File: src/rtl/dispatch_issue_buffer_pkg.sv
// Shared types and widths for the dispatch issue buffer: entry payload,
// operand/tag widths and execution queue indices.
package dispatch_issue_buffer_pkg;

  localparam int unsigned NUM_QUEUES = 4;
  localparam int unsigned TAG_W      = 6;
  localparam int unsigned DATA_W     = 32;
  localparam int unsigned IMM_W      = 16;
  localparam int unsigned OPC_W      = 3;

  localparam int unsigned QUEUE_LS   = 0;
  localparam int unsigned QUEUE_INT  = 1;
  localparam int unsigned QUEUE_MULT = 2;
  localparam int unsigned QUEUE_DIV  = 3;

  typedef struct packed {
    logic [NUM_QUEUES-1:0] qsel;
    logic [OPC_W-1:0]      opcode;
    logic [IMM_W-1:0]      imm;
    logic [TAG_W-1:0]      rdtag;
    logic [TAG_W-1:0]      rstag;
    logic [TAG_W-1:0]      rttag;
    logic [DATA_W-1:0]     rsdata;
    logic [DATA_W-1:0]     rtdata;
    logic                  rsvalid;
    logic                  rtvalid;
  } entry_t;

  // True when exactly one queue is selected.
  function automatic logic qsel_onehot(input logic [NUM_QUEUES-1:0] v);
    return (v != '0) && ((v & (v - NUM_QUEUES'(1))) == '0);
  endfunction

endpackage

File: src/rtl/dispatch_issue_buffer_operand_snoop.sv
// One-operand CDB wakeup: a pending operand whose tag matches a valid
// broadcast takes the broadcast data and becomes valid.
module operand_snoop
  import dispatch_issue_buffer_pkg::*;
(
  input  logic [TAG_W-1:0]  tag,
  input  logic              valid,
  input  logic [DATA_W-1:0] data,
  input  logic              cdb_valid,
  input  logic [TAG_W-1:0]  cdb_tag,
  input  logic [DATA_W-1:0] cdb_data,
  output logic              valid_c,
  output logic [DATA_W-1:0] data_c
);

  logic hit_c;

  assign hit_c   = cdb_valid & ~valid & (tag == cdb_tag);
  assign valid_c = valid | hit_c;
  assign data_c  = hit_c ? cdb_data : data;

endmodule

File: src/rtl/dispatch_issue_buffer.sv
// In-order buffer between decode and the execution queues; holds entries whose
// queue is busy and keeps their source operands current by snooping the CDB.
module dispatch_issue_buffer
  import dispatch_issue_buffer_pkg::*;
#(
  parameter int unsigned DEPTH = 4
) (
  input  logic                      clk,
  input  logic                      reset,
  input  logic                      flush,
  input  logic                      in_valid,
  output logic                      in_ready,
  input  logic [NUM_QUEUES-1:0]     in_qsel,
  input  logic [OPC_W-1:0]          in_opcode,
  input  logic [IMM_W-1:0]          in_imm,
  input  logic [TAG_W-1:0]          in_rdtag,
  input  logic [TAG_W-1:0]          in_rstag,
  input  logic [TAG_W-1:0]          in_rttag,
  input  logic [DATA_W-1:0]         in_rsdata,
  input  logic [DATA_W-1:0]         in_rtdata,
  input  logic                      in_rsvalid,
  input  logic                      in_rtvalid,
  input  logic                      cdb_valid,
  input  logic [TAG_W-1:0]          cdb_tag,
  input  logic [DATA_W-1:0]         cdb_data,
  output logic [NUM_QUEUES-1:0]     out_en,
  input  logic [NUM_QUEUES-1:0]     out_ready,
  output logic [OPC_W-1:0]          out_opcode,
  output logic [IMM_W-1:0]          out_imm,
  output logic [TAG_W-1:0]          out_rdtag,
  output logic [TAG_W-1:0]          out_rstag,
  output logic [TAG_W-1:0]          out_rttag,
  output logic [DATA_W-1:0]         out_rsdata,
  output logic [DATA_W-1:0]         out_rtdata,
  output logic                      out_rsvalid,
  output logic                      out_rtvalid,
  output logic [$clog2(DEPTH):0]    count,
  output logic                      err_qsel
);

  localparam int unsigned PTR_W = $clog2(DEPTH);
  localparam int unsigned CNT_W = PTR_W + 1;

  entry_t            mem [DEPTH];
  logic [DEPTH-1:0]  vld_q;
  logic [PTR_W-1:0]  wr_ptr_q;
  logic [PTR_W-1:0]  rd_ptr_q;
  logic [CNT_W-1:0]  cnt_q;
  logic              err_q;
  logic              rdy_q;

  logic              empty_c;
  logic              full_c;
  logic              accept_c;
  logic              legal_c;
  logic              push_c;
  logic              pop_c;
  entry_t            new_c;
  entry_t            head_c;
  logic              head_rsvalid_c;
  logic              head_rtvalid_c;
  logic [DATA_W-1:0] head_rsdata_c;
  logic [DATA_W-1:0] head_rtdata_c;

  assign empty_c  = (cnt_q == '0);
  assign full_c   = (cnt_q == CNT_W'(DEPTH));
  // rdy_q keeps in_ready low during reset and rises on the first clock after.
  assign in_ready = rdy_q & ~full_c;
  assign accept_c = in_valid & in_ready;
  assign legal_c  = qsel_onehot(in_qsel);
  assign push_c   = accept_c & legal_c & ~flush;
  assign pop_c    = |out_en;
  assign count    = cnt_q;
  assign err_qsel = err_q;
  assign head_c   = mem[rd_ptr_q];

  // Push path: operands broadcast in the push cycle are stored already woken.
  operand_snoop u_push_rs (
    .tag(in_rstag), .valid(in_rsvalid), .data(in_rsdata),
    .cdb_valid(cdb_valid), .cdb_tag(cdb_tag), .cdb_data(cdb_data),
    .valid_c(new_c.rsvalid), .data_c(new_c.rsdata)
  );

  operand_snoop u_push_rt (
    .tag(in_rttag), .valid(in_rtvalid), .data(in_rtdata),
    .cdb_valid(cdb_valid), .cdb_tag(cdb_tag), .cdb_data(cdb_data),
    .valid_c(new_c.rtvalid), .data_c(new_c.rtdata)
  );

  assign new_c.qsel   = in_qsel;
  assign new_c.opcode = in_opcode;
  assign new_c.imm    = in_imm;
  assign new_c.rdtag  = in_rdtag;
  assign new_c.rstag  = in_rstag;
  assign new_c.rttag  = in_rttag;

  // Head bypass so an entry issuing in a broadcast cycle carries the data.
  operand_snoop u_head_rs (
    .tag(head_c.rstag), .valid(head_c.rsvalid), .data(head_c.rsdata),
    .cdb_valid(cdb_valid), .cdb_tag(cdb_tag), .cdb_data(cdb_data),
    .valid_c(head_rsvalid_c), .data_c(head_rsdata_c)
  );

  operand_snoop u_head_rt (
    .tag(head_c.rttag), .valid(head_c.rtvalid), .data(head_c.rtdata),
    .cdb_valid(cdb_valid), .cdb_tag(cdb_tag), .cdb_data(cdb_data),
    .valid_c(head_rtvalid_c), .data_c(head_rtdata_c)
  );

  // Per-entry storage with wakeup of pending operands while resident.
  for (genvar g = 0; g < DEPTH; g++) begin : g_entry
    logic              rsvalid_c;
    logic              rtvalid_c;
    logic [DATA_W-1:0] rsdata_c;
    logic [DATA_W-1:0] rtdata_c;

    operand_snoop u_rs (
      .tag(mem[g].rstag), .valid(mem[g].rsvalid), .data(mem[g].rsdata),
      .cdb_valid(cdb_valid), .cdb_tag(cdb_tag), .cdb_data(cdb_data),
      .valid_c(rsvalid_c), .data_c(rsdata_c)
    );

    operand_snoop u_rt (
      .tag(mem[g].rttag), .valid(mem[g].rtvalid), .data(mem[g].rtdata),
      .cdb_valid(cdb_valid), .cdb_tag(cdb_tag), .cdb_data(cdb_data),
      .valid_c(rtvalid_c), .data_c(rtdata_c)
    );

    always_ff @(posedge clk) begin
      if (push_c && (wr_ptr_q == PTR_W'(g))) begin
        mem[g] <= new_c;
      end else if (vld_q[g]) begin
        mem[g].rsvalid <= rsvalid_c;
        mem[g].rsdata  <= rsdata_c;
        mem[g].rtvalid <= rtvalid_c;
        mem[g].rtdata  <= rtdata_c;
      end
    end
  end

  // Head presentation; everything reads zero when empty and flush blocks issue.
  always_comb begin
    out_en      = '0;
    out_opcode  = '0;
    out_imm     = '0;
    out_rdtag   = '0;
    out_rstag   = '0;
    out_rttag   = '0;
    out_rsdata  = '0;
    out_rtdata  = '0;
    out_rsvalid = 1'b0;
    out_rtvalid = 1'b0;
    if (!empty_c) begin
      out_en      = head_c.qsel & out_ready & {NUM_QUEUES{~flush}};
      out_opcode  = head_c.opcode;
      out_imm     = head_c.imm;
      out_rdtag   = head_c.rdtag;
      out_rstag   = head_c.rstag;
      out_rttag   = head_c.rttag;
      out_rsdata  = head_rsdata_c;
      out_rtdata  = head_rtdata_c;
      out_rsvalid = head_rsvalid_c;
      out_rtvalid = head_rtvalid_c;
    end
  end

  // Pointers, occupancy, entry valid bits and the sticky qsel error.
  always_ff @(posedge clk or negedge reset) begin
    if (!reset) begin
      wr_ptr_q <= '0;
      rd_ptr_q <= '0;
      cnt_q    <= '0;
      vld_q    <= '0;
      err_q    <= 1'b0;
      rdy_q    <= 1'b0;
    end else begin
      rdy_q <= 1'b1;
      if (accept_c && !legal_c) begin
        err_q <= 1'b1;
      end
      if (flush) begin
        wr_ptr_q <= '0;
        rd_ptr_q <= '0;
        cnt_q    <= '0;
        vld_q    <= '0;
      end else begin
        if (push_c) begin
          vld_q[wr_ptr_q] <= 1'b1;
          wr_ptr_q        <= wr_ptr_q + PTR_W'(1);
        end
        if (pop_c) begin
          vld_q[rd_ptr_q] <= 1'b0;
          rd_ptr_q        <= rd_ptr_q + PTR_W'(1);
        end
        case ({push_c, pop_c})
          2'b10:   cnt_q <= cnt_q + CNT_W'(1);
          2'b01:   cnt_q <= cnt_q - CNT_W'(1);
          default: cnt_q <= cnt_q;
        endcase
      end
    end
  end

endmodule
File: config.mk
export PLATFORM = asap7
export DESIGN_NAME = dispatch_issue_buffer
export DESIGN_NICKNAME = d
export VERILOG_FILES = /design/src/rtl/dispatch_issue_buffer_pkg.sv /design/src/rtl/dispatch_issue_buffer_operand_snoop.sv /design/src/rtl/dispatch_issue_buffer.sv
export SDC_FILE = /design/constraint.sdc
export NUM_CORES = 1
export LEC_CHECK = 0
export BUFFER_PORTS_ARGS = -buffer_cell BUFx2_ASAP7_75t_R
export CORE_ASPECT_RATIO = 0.8
export CORE_MARGIN = 2
export CORE_UTILIZATION = 56
export CORNER = WC
export CTS_CLUSTER_DIAMETER = 5
export DETAILED_ROUTE_END_ITERATION = 6
export PLACE_DENSITY = 0.8
export SLEW_MARGIN = 20
export SYNTH_ARGS = -nofsm -noshare
export SYNTH_HDL_FRONTEND = slang
export SYNTH_HIERARCHICAL = 1
export SYNTH_MINIMUM_KEEP_SIZE = 0
export SYNTH_SLANG_ARGS = --single-unit
File: constraint.sdc
# times in ps, capacitances in fF
create_clock -name clk -period 985 [get_ports clk]
set_input_delay 197 -clock clk [delete_from_list [all_inputs] [get_ports clk]]
set_output_delay 197 -clock clk [all_outputs]
set_load 0.5 [all_outputs]
==> metrics.md, run 1 <==
| Metric | Value |
|---|---|
| Placed Area | 476 µm² |
| Critical path class | reg -> out |
| Synthesized cell area | 476 µm² |
| Core ar. | roughly 830 µm² |
| DRC | 0 |
| Non-Filler Instances | 4,601 |
| Routed WL | 15.1 mm |
| CTS max path bufs | 3 |
| CP endpoint kind | output pin |
| Worst-path clk slew | 20 ps |
| Crit path max-delay cell type | OR4x2 |
| Setup-failing EPs final | 0 |
| Area grow syn2layout | 7.53% |
| Worst hold path type | in -> async |
| Largest family of logic cells by synthesized area | compound AO/OA/AOI/OAI gates |
| Lkg Pwr | 7600 nW |
| Vias in the first global route | 35,899 |
| Vias per Instance | 9.20 |
| Yosys reg bits | between 400 and 500 |
| Placer congestion estimate | 0.601 |
| Maxcap violations | 0 |
| Final Slew Violations | 0 |
| RSZ-0062 raised after global routing | true |
| Final ANT Viol Nets | 0 |
| Die height | 30.1 µm |
| Nets | 4,470 |
| Synth async-reset ratio | 0.0295 |
| Initial Utilization | 0.571 |
| Worst setup margin | about 6.7 ps |
| Global route overflow | 0 |
| Pwr Total | 0.00212 W |
| CP Max Fanout | 16 |
| Initial DRC Count | 972 |
| Global-route wire length before repair | 21.5 mm |
| Final Hold Violating Endpoints | 0 |
| Max Clk Rate | about 1.0 GHz |
| Compound-gate portion of the synthesized area | 0.298 |
| Distinct cells, synth | 37 |
| Largest net degree at the start of global routing | a little under 100 |
| TritonRoute pass-1 iters | 4 |
| CP startpoint kind | register |
| Critical-path cell list | BUFx6f > BUFx4f > NAND2x1 > OA211x2 > AO21x1 > XOR2x2 > OR3x1 > OR4x2 > AO21x2 > AND2x2 > BUFx2 |
| Period utilization | 0.993 |
| Clk root buf | BUFx8 |
| Num ports | 266 |
| Most common cell after layout, fill and taps aside | AO21x1 |
| Die Area | about 0.0011 mm² |
| CTS tree | done |
| Final Util | 0.614 |
| Depth of the CTS H-tree | 2 |
| Post-Synthesis Cells | 4,280 |
| PD cells | 4150 mW/mm² |
| Routed len/inst | roughly 3.3 µm |
| Slew at the pin closest to its max-slew limit | 275 ps |
| Post-route cell area | slightly above 500 µm² |
| Mean Syn Cell Area | 0.111 µm² |
| DP HPWL | between 9 and 10 mm |
| Simple-Gate Fraction of Synth Area | 0.293 |
| Clk sinks | 441 |
| CTS buffer count | 60 |
| Total number of vias | 42,338 |
| Skew final | 25.8 ps |
| Slowest stage delay, CP | 116 ps |
| Tmin final | about 980 ps |
| Commonest cells after routing, fill and taps aside | AO21x1 (784), AND2x2 (604), INVx1 (440) |
| Outcome | completed |
| Synth Warn # | 44 |
| # diodes | 0 |
| Peak supply drop | around 2.4 mV |
| Critical Path RT | 788 ps |
| Post-synthesis sequential area ratio | 0.273 |
| Share of layout cells above drive strength 1 | 0.436 |
| Placed cells | between 4,000 and 5,000 |
| Delay-heaviest family, CP | simple AND/OR/NAND/NOR gates |
| Max_slew headroom | 0.142 |
| Post-synthesis adder-cell area fraction | 0 |
| FP Rows | 95 |
| Critical path buffer and inverter count | 3 |
| Skew-Pair Late Insertion Delay | ~170 ps |
| Top FF cell, synth | DFFHQNx1 |
| XOR/XNOR share of the synthesized area | 0.0223 |
| WP data arrival | roughly 780 ps |
| PortBufs | 265 |
| Hold-fix buffers, CTS | 0 |
| Post-placement setup slack | 101 ps |
| Tot GR Track Use | 0.155 |
| Die X | 36.6 µm |
==> where the power goes <==
part	switching, W	internal [W]	leakage [nW]
Combinational	0.000438	0.000454	5800
Sequential	0.0000313	0.000529	1220
Clock	0.000235	0.000426	585
Total	0.000704	0.00141	7600
==> worst reg2reg max path, delay by kind of cell (launching register included) <==
kind                   cells  stage delay (ps)
DFF                        1              133
and+or+nand+nor            3              270
AOI/OAI and AO/OA          3              148
buffers and inverters      1              126
==> cells by family after synthesis <==
kind of cell / after synthesis
flops: 441
buf+inv: 866
simple gates: 1448
other cells: 1
xor+xnor: 66
compound gates: 1458
==> final cells by class <==
type,count,area [µm²]
fillers,4381,322
multi-input cells,2976,293
flip-flops and latches,441,130
repair buffers,374,31.7
clock buffers,81,23.6
inverters,448,19.8
well taps,238,6.94
clock inverters,28,6.53
tie cells,14,0.612
repair inverters,1,0.0583
==> path summary, 6_finish.rpt <==
kind | startpoint | endpoint | slack (ps) | depth (start not counted)
worst max-delay path | rd_ptr_q[0]$_DFFE_PN0P_ | out_rsdata[29] | 7 | 11
worst min-delay path | reset | vld_q[2]$_DFF_PN0_ | 44 | 1
worst max register to register | count[0]$_DFFE_PN0P_ | mem[1][15]$_DFFE_PP_ | 273 | 7
worst min register to register | err_qsel$_DFFE_PN0P_ | err_qsel$_DFFE_PN0P_ | 82 | 1
max in group asynchronous | reset | vld_q[0]$_DFF_PN0_ | 895 | 1
min in group clk | in_imm[9] | mem[0][93]$_DFFE_PP_ | 70 | 2
==> synth_stat cells (2+ instances only) <==
cell	n	area (µm²)
AO221x1	2	0.292
OR3x1	15	1.31
OR2x2	71	6.21
XOR2x2	48	7.70
OA211x2	152	17.7
BUFx3	22	1.92
NAND2x1	190	16.6
NOR2x1	138	12.1
DFFASRHQNx1	13	4.93
OR4x1	7	0.714
OAI21x1	3	0.350
AO21x1	785	68.7
OA21x2	137	14.0
XNOR2x2	17	2.73
BUFx6f	42	6.12
OR4x2	12	1.40
AO21x2	348	35.5
AND2x2	604	52.8
DFFHQNx1	428	125
BUFx12f	2	0.525
AO32x1	2	0.233
BUFx2	350	25.5
INVx1	447	19.6
BUFx4f	2	0.233
AND5x1	384	44.8
NOR3x1	14	2.25
AOI21x1	14	1.63
AND3x1	8	0.700
NAND3x1	3	0.481
AO211x2	13	3.03
==> sequential cells by signal, indices dropped and copies added, names as in the netlist <==
name,count
mem,428
vld_q,4
count,3
rd_ptr_q,2
wr_ptr_q,2
err_qsel,1
rdy_q,1
==> per-layer routing <==
metal,routed length (µm),vias to the layer above,track usage
M2,4540,21887,0.346
M4,3170,612,0.0779
M5,707,49,0.0433
M7,0,-,0
M6,74,2,0.00305
M3,6600,4836,0.291
M1,-,14952,-
==> through the flow <==
stage	hold slack, ps	TNS (ps)
finish	44.4	0
global route	34.1	-34.9
CTS	35.9	-5.86
detailed placement	82.5	0
global placement	81.1	0
floorplan	77.6	0
==> what timing repair did <==
action / in CTS / in global routing
setup endpoints to repair: 66 / 65
gates resized for setup: 13 / 17
pin swaps: 3 / 5
gates cloned: 4 / 4
setup buffers: 5 / 3
Note: power is estimated with default switching activity, not from simulation.
==> run 2, diff against run 1 <==
--- a/config.mk
+++ b/config.mk
@@ -12,10 +12,8 @@
 export CORNER = WC
 export CTS_CLUSTER_DIAMETER = 5
 export DETAILED_ROUTE_END_ITERATION = 6
-export PLACE_DENSITY = 0.8
+export PLACE_DENSITY = 0.81
 export SLEW_MARGIN = 20
 export SYNTH_ARGS = -nofsm -noshare
 export SYNTH_HDL_FRONTEND = slang
-export SYNTH_HIERARCHICAL = 1
-export SYNTH_MINIMUM_KEEP_SIZE = 0
 export SYNTH_SLANG_ARGS = --single-unit
==> metrics.md, run 2 <==
| Metric | Value |
|---|---|
| Multi-input logic area | 207 µm² |
| Most common cell after layout, fill and taps aside | DFFHQNx1 |
| Synth Warn # | 1 |
| Post-synth top cells | DFFHQNx1 (428), NAND2x1 (409), AO21x1 (366) |
| Clk root buf | BUFx8 |
| Hold-fix buffers, CTS | 0 |
| # diodes | 0 |
| Worst-path clk slew | between 20 and 25 ps |
| Routed WL | roughly 9.7 mm |
| Worst hold path type | in -> async |
| Placer congestion estimate | between 0.6 and 0.7 |
| Tmin final | 973 ps |
| Final ANT Viol Nets | 0 |
| Top cells by area, synth | DFFHQNx1 (33%), NAND2x1 (9.5%), OA21x2 (9.0%), AO21x1 (8.5%), OA211x2 (5.8%) |
| Num ports | 266 |
| Die X | about 33 µm |
| Fin Hold WS | 62.5 ps |
| Period utilization | 0.987 |
| Commonest cells after routing, fill and taps aside | DFFHQNx1 (428), NAND2x1 (409), AO21x1 (364) |
| Max_slew headroom | 0.217 |
| Slew at the pin closest to its max-slew limit | roughly 250 ps |
| Vias in the first global route | ~26,000 |
| Initial DRC Count | 919 |
| Maxcap violations | 0 |
| PD cells | ~4300 mW/mm² |
| Tot GR Track Use | 0.125 |
| Crit path max-delay cell type | OR5x2 |
| Die height | 27.2 µm |
| Final Hold Violating Endpoints | 0 |
| Initial Utilization | 0.566 |
| Critical Path RT | 788 ps |
| Max Clk Rate | 1.03 GHz |
| FP Rows | 85 |
| TritonRoute pass-1 iters | 6 |
| Yosys reg bits | between 400 and 500 |
| Final Slew Violations | 0 |
| R2R setup slack | 245 ps |
| Critical path buffer and inverter count | 4 |
| Post-synth top area cell | DFFHQNx1 |
| Critical R2R Capture | mem[0][4]$_DFFE_PP_ |
| Worst reg2reg path depth | 8 |
| Skew final | 16.6 ps |
| Share of the synthesized area in the top cell type | 0.332 |
| Synth async-reset ratio | 0.0295 |
| CP Depth | 10 |
| Total number of vias | around 29,000 |
| Share of layout cells above drive strength 1 | 0.387 |
| Clk sinks | between 400 and 500 |
| DRC | 0 |
| Skew-Pair Late Insertion Delay | 145 ps |
| Peak supply drop | roughly 1.9 mV |
| Outcome | completed |
| Vias per Instance | 8.59 |
| # fillers | approximately 3,300 |
| Reg-to-Reg Start | count[0]$_DFFE_PN0P_ |
| Synthesized cell area | 375 µm² |
| Post-synthesis sequential area ratio | 0.346 |
| Largest net degree at the start of global routing | 100 |
| Number of flip-flops under the largest register name | 428 |
| Mean Syn Cell Area | 0.122 µm² |
| Depth of the CTS H-tree | 2 |
| CTS max path bufs | 3 |
| Die Area | 895 µm² |
| Lkg Pwr | ~5300 nW |
| Most frequent cell after synthesis | DFFHQNx1 |
| Routed len/inst | 2.89 µm |
| Register area | 130 µm² |
| DP HPWL | around 6.4 mm |
| Setup-failing EPs final | 0 |
| Core ar. | 663 µm² |
| CTS tree | done |
| PortBufs | approximately 270 |
| WP data arrival | 776 ps |
| Global route overflow | 0 |
| Register with the most flip-flops | mem |
| Slowest stage delay, CP | 115 ps |
| CP endpoint kind | output pin |
| CTS buffer count | 50 |
| Post-Synthesis Cells | 3,081 |
| Distinct cells, synth | 41 |
| Nets | ~3,300 |
| Area grow syn2layout | 7.48% |
| Global-route wire length before repair | 14.5 mm |
| Final Util | 0.609 |
| CP Max Fanout | 28 |
| CP startpoint kind | register |
| Top FF cell, synth | DFFHQNx1 |
| Critical-path cell list | BUFx3 > BUFx6f > OA211x2 > OR3x1 > AO22x1 > OR5x2 > BUFx6f > NAND2x1 > OA211x2 > BUFx2 |
| Delay-heaviest family, CP | simple AND/OR/NAND/NOR gates |
| Critical path class | reg -> out |
## run 2: changes by cell type after synthesis, moves of 166 or more
cell     delta
INVx1     -242
NAND2x1   +219
AO21x2    -348
AND5x1    -381
AND2x2    -454
AO21x1    -419
AND3x1    +166
OA21x2    +193
## run 2: kinds of logic after synthesis
family	synth area share
flip-flops	0.346
AO/OA/AOI/OAI	0.305
other	0.000117
AND/OR/NAND/NOR	0.218
XOR/XNOR	0.0286
buffers and inverters	0.102
## run 2: layer usage
layer / wire length (µm) / vias up / part of all wire / global-route usage
M1: - / 10529 / - / -
M2: 3270 / 15623 / 0.34 / 0.280
M3: 4540 / 2432 / 0.47 / 0.247
M4: 1540 / 313 / 0.16 / 0.0518
M5: 385 / 2 / 0.040 / 0.0314
M6: 2 / 0 / 0.00021 / 0
M7: 0 / - / 0 / 0
## run 2: how the worst max path moves through the flow
stage / start / to
global placement: cdb_tag[3] / out_rtdata[29]
floorplan: cdb_tag[1] / out_rtdata[12]
global route: rd_ptr_q[0]$_DFFE_PN0P_ / out_rsdata[8]
finish: rd_ptr_q[0]$_DFFE_PN0P_ / out_rsdata[8]
CTS: rd_ptr_q[0]$_DFFE_PN0P_ / out_rsdata[18]
detailed placement: cdb_tag[3] / out_rtdata[27]
## run 2: metrics by stage
step	power [W]	setup WS [ps]	setup TNS (ps)	cells	area [µm²]
final	0.00172	12.5	0	3366	404
after global routing	0.00177	-1.72	-1.72	3366	404
after CTS	0.00171	0.723	0	3359	402
after detailed placement	0.00117	91.9	0	3265	378
after global placement	0.00116	96.7	0	3265	378
after floorplan	0.00109	197	0	3094	376
## run 2: what timing repair did
item	CTS	global route
gates resized for setup	4	12
pin swaps	1	0
gates cloned	0	3
setup buffers	2	2
endpoints found under the setup margin	63	37
## run 2: report_power, final
group	switching (W)	internal (W)	leakage, nW	total (W)
clock	0.000197	0.000357	482	0.000555
sequential	0.0000407	0.000508	1360	0.000550
combinational	0.000252	0.000361	3410	0.000617
## run 2: area by class of cell
cell class,count,share of cell area
Sequential cell,441,0.322
Tap cell,213,0.0154
Timing Repair Buffer,335,0.0664
Tie cell,14,0.00152
Multi-Input combinational cell,2065,0.514
Inverter,205,0.0224
Clock buffer,73,0.0510
Clock inverter,20,0.00809
==> run 3, diff against run 2 <==
--- a/config.mk
+++ b/config.mk
@@ -6,7 +6,7 @@
 export NUM_CORES = 1
 export LEC_CHECK = 0
 export BUFFER_PORTS_ARGS = -buffer_cell BUFx2_ASAP7_75t_R
-export CORE_ASPECT_RATIO = 0.8
+export CORE_ASPECT_RATIO = 0.6
 export CORE_MARGIN = 2
 export CORE_UTILIZATION = 56
 export CORNER = WC
==> metrics.md, run 3 (synthesized netlist as in run 2, its figures left out) <==
| Metric | Value |
|---|---|
| Num ports | 266 |
| Die height | 24.1 µm |
| Area grow syn2layout | 8.35% |
| Total number of vias | 29,234 |
| Critical path class | reg -> out |
| Maxcap violations | 0 |
| Share of layout cells above drive strength 1 | 0.390 |
| FP Rows | 73 |
| Number of flip-flops under the largest register name | ~430 |
| Placer congestion estimate | between 0.5 and 0.6 |
| Max_slew headroom | 0.211 |
| Lkg Pwr | between 5000 and 6000 nW |
| CTS max path bufs | 3 |
| Tmin final | 956 ps |
| Die X | 37.4 µm |
| Reg power frac | 0.327 |
| CP endpoint kind | output pin |
| DP HPWL | 6.76 mm |
| Critical Path RT | 788 ps |
| Slew at the pin closest to its max-slew limit | 252 ps |
| RSZ-0062 raised after global routing | false |
| Outcome | completed |
| Switching Share | 0.301 |
| Routed len/inst | 3.08 µm |
| Period utilization | 0.971 |
| Critical R2R Capture | mem[3][19]$_DFFE_PP_ |
| CTS tree | done |
| Reg-to-Reg Start | count[0]$_DFFE_PN0P_ |
| Initial Utilization | 0.571 |
| Combinational fraction of design power | 0.372 |
| Worst reg2reg path depth | 8 |
| Final Slew Violations | 0 |
| Final Hold Violating Endpoints | 0 |
| Vias per Instance | 8.72 |
| CP startpoint kind | register |
| Max Clk Rate | 1.05 GHz |
| Core ar. | 658 µm² |
| PortBufs | 265 |
| Internal power | ~0.0012 W |
| Post-placement setup slack | 65.5 ps |
| Most common cell after layout, fill and taps aside | DFFHQNx1 |
| R2R setup slack | 303 ps |
| Routed WL | 10.3 mm |
| Worst hold path type | in -> async |
| CP Max Fanout | 17 |
| Initial DRC Count | 783 |
| Register with the most flip-flops | mem |
| Tot GR Track Use | 0.130 |
| Clk root buf | BUFx8 |
| Psw | 0.000506 W |
| Global route overflow | 0 |
| Nets | 3,288 |
| Setup-failing EPs final | 0 |
| Largest net degree at the start of global routing | 99 |
| Global-route wire length before repair | 15.0 mm |
| TritonRoute pass-1 iters | 4 |
| # diodes | 0 |
| Final ANT Viol Nets | 0 |
| Commonest cells after routing, fill and taps aside | DFFHQNx1 (428), NAND2x1 (409), AO21x1 (365) |
| Worst-path clk slew | 22 ps |
| Clk pwr share | 0.301 |
| Hold-fix buffers, CTS | 0 |
| DRC | 0 |
| Final setup TNS | 0 ps |
| Worst setup margin | approximately 29 ps |
| Skew-Pair Late Insertion Delay | 144 ps |
| WP data arrival | 759 ps |
| Skew final | 16.5 ps |
| CTS buffer count | 45 |
| Vias in the first global route | 25,486 |
| Clk sinks | 441 |
| Depth of the CTS H-tree | 2 |
| PD cells | slightly above 4000 mW/mm² |
| Peak supply drop | 1.81 mV |
| Die Area | roughly 900 µm² |
| # fillers | approximately 3,200 |
run 3: cell count changes in the layout (fill, tap and decap cells not counted), sizes merged:
cell and change:
BUF +9, INV -2, CKINVDC +11
run 3: critical path, cell delays in order (launching register included):
cell         delay, ps
DFFASRHQNx1         93
BUFx6f              40
BUFx4               59
OR2x2               45
OAI21x1             12
AO21x1              41
XOR2x2              45
OR5x2               87
BUFx6f              39
BUFx4f              48
NAND2x1             26
OA211x2             41
BUFx2               30
run 3: layout make-up:
type                            instances  area [µm²]  share of cell area
Clock buffer                           56        16.4              0.0404
Clock inverter                         28        6.84              0.0168
Inverter                              205        9.08              0.0223
Multi-Input combinational cell       2065         207               0.509
Sequential cell                       441         130               0.319
Tap cell                              183        5.34              0.0131
Tie cell                               14       0.612             0.00151
Timing Repair Buffer                  361        31.4              0.0773
Timing Repair inverter                  1      0.0583            0.000143
run 3: power by group through the flow:
stage	combinational, W	sequential [W]	clock, W
2_1_floorplan	0.000531	0.000556	0
3_3_place_gp	0.000602	0.000560	0
3_5_place_dp	0.000608	0.000562	0
4_1_cts	0.000614	0.000549	0.000506
5_1_grt	0.000653	0.000552	0.000522
6_report	0.000625	0.000549	0.000506
run 3: routing by layer:
layer,wire length (µm),GRT usage,up-vias
M1,-,-,10569
M2,3490,0.301,15581
M3,4540,0.240,2692
M4,1850,0.0664,380
M5,411,0.0332,12
M6,28,0.00221,0
M7,0,0,-
run 3: how the worst max path moves through the flow:
stage / startpoint / to / cells after the start
6_report: rd_ptr_q[0]$_DFFE_PN0P_ / out_rsdata[5] / 12
2_1_floorplan: cdb_tag[1] / out_rtdata[12] / 9
5_1_grt: rd_ptr_q[1]$_DFFE_PN0P_ / out_rtdata[22] / 12
4_1_cts: rd_ptr_q[0]$_DFFE_PN0P_ / out_rsdata[12] / 10
3_3_place_gp: rd_ptr_q[1]$_DFFE_PN0P_ / out_rsdata[9] / 9
3_5_place_dp: rd_ptr_q[1]$_DFFE_PN0P_ / out_rsdata[5] / 9
run 3: per-stage QoR:
| step | cell area [µm²] | utilization | hold WS, ps | cells | total power, W |
|---|---|---|---|---|---|
| 2_1_floorplan | 376 | - | 77.0 | 3094 | 0.00109 |
| 3_3_place_gp | 377 | 0.574 | 79.9 | 3235 | 0.00116 |
| 5_1_grt | 407 | 0.618 | 54.0 | 3354 | 0.00173 |
| 4_1_cts | 402 | 0.611 | 60.0 | 3329 | 0.00167 |
| 3_5_place_dp | 378 | 0.574 | 80.6 | 3237 | 0.00117 |
| 6_report | 407 | 0.618 | 64.2 | 3354 | 0.00168 |
run 3: timing repair:
action                     4_1_cts  5_1_grt
pin swaps                        1        4
gates resized for setup         19       19
setup endpoints to repair       85       62
gates cloned                     3        4
setup buffers                    5        7
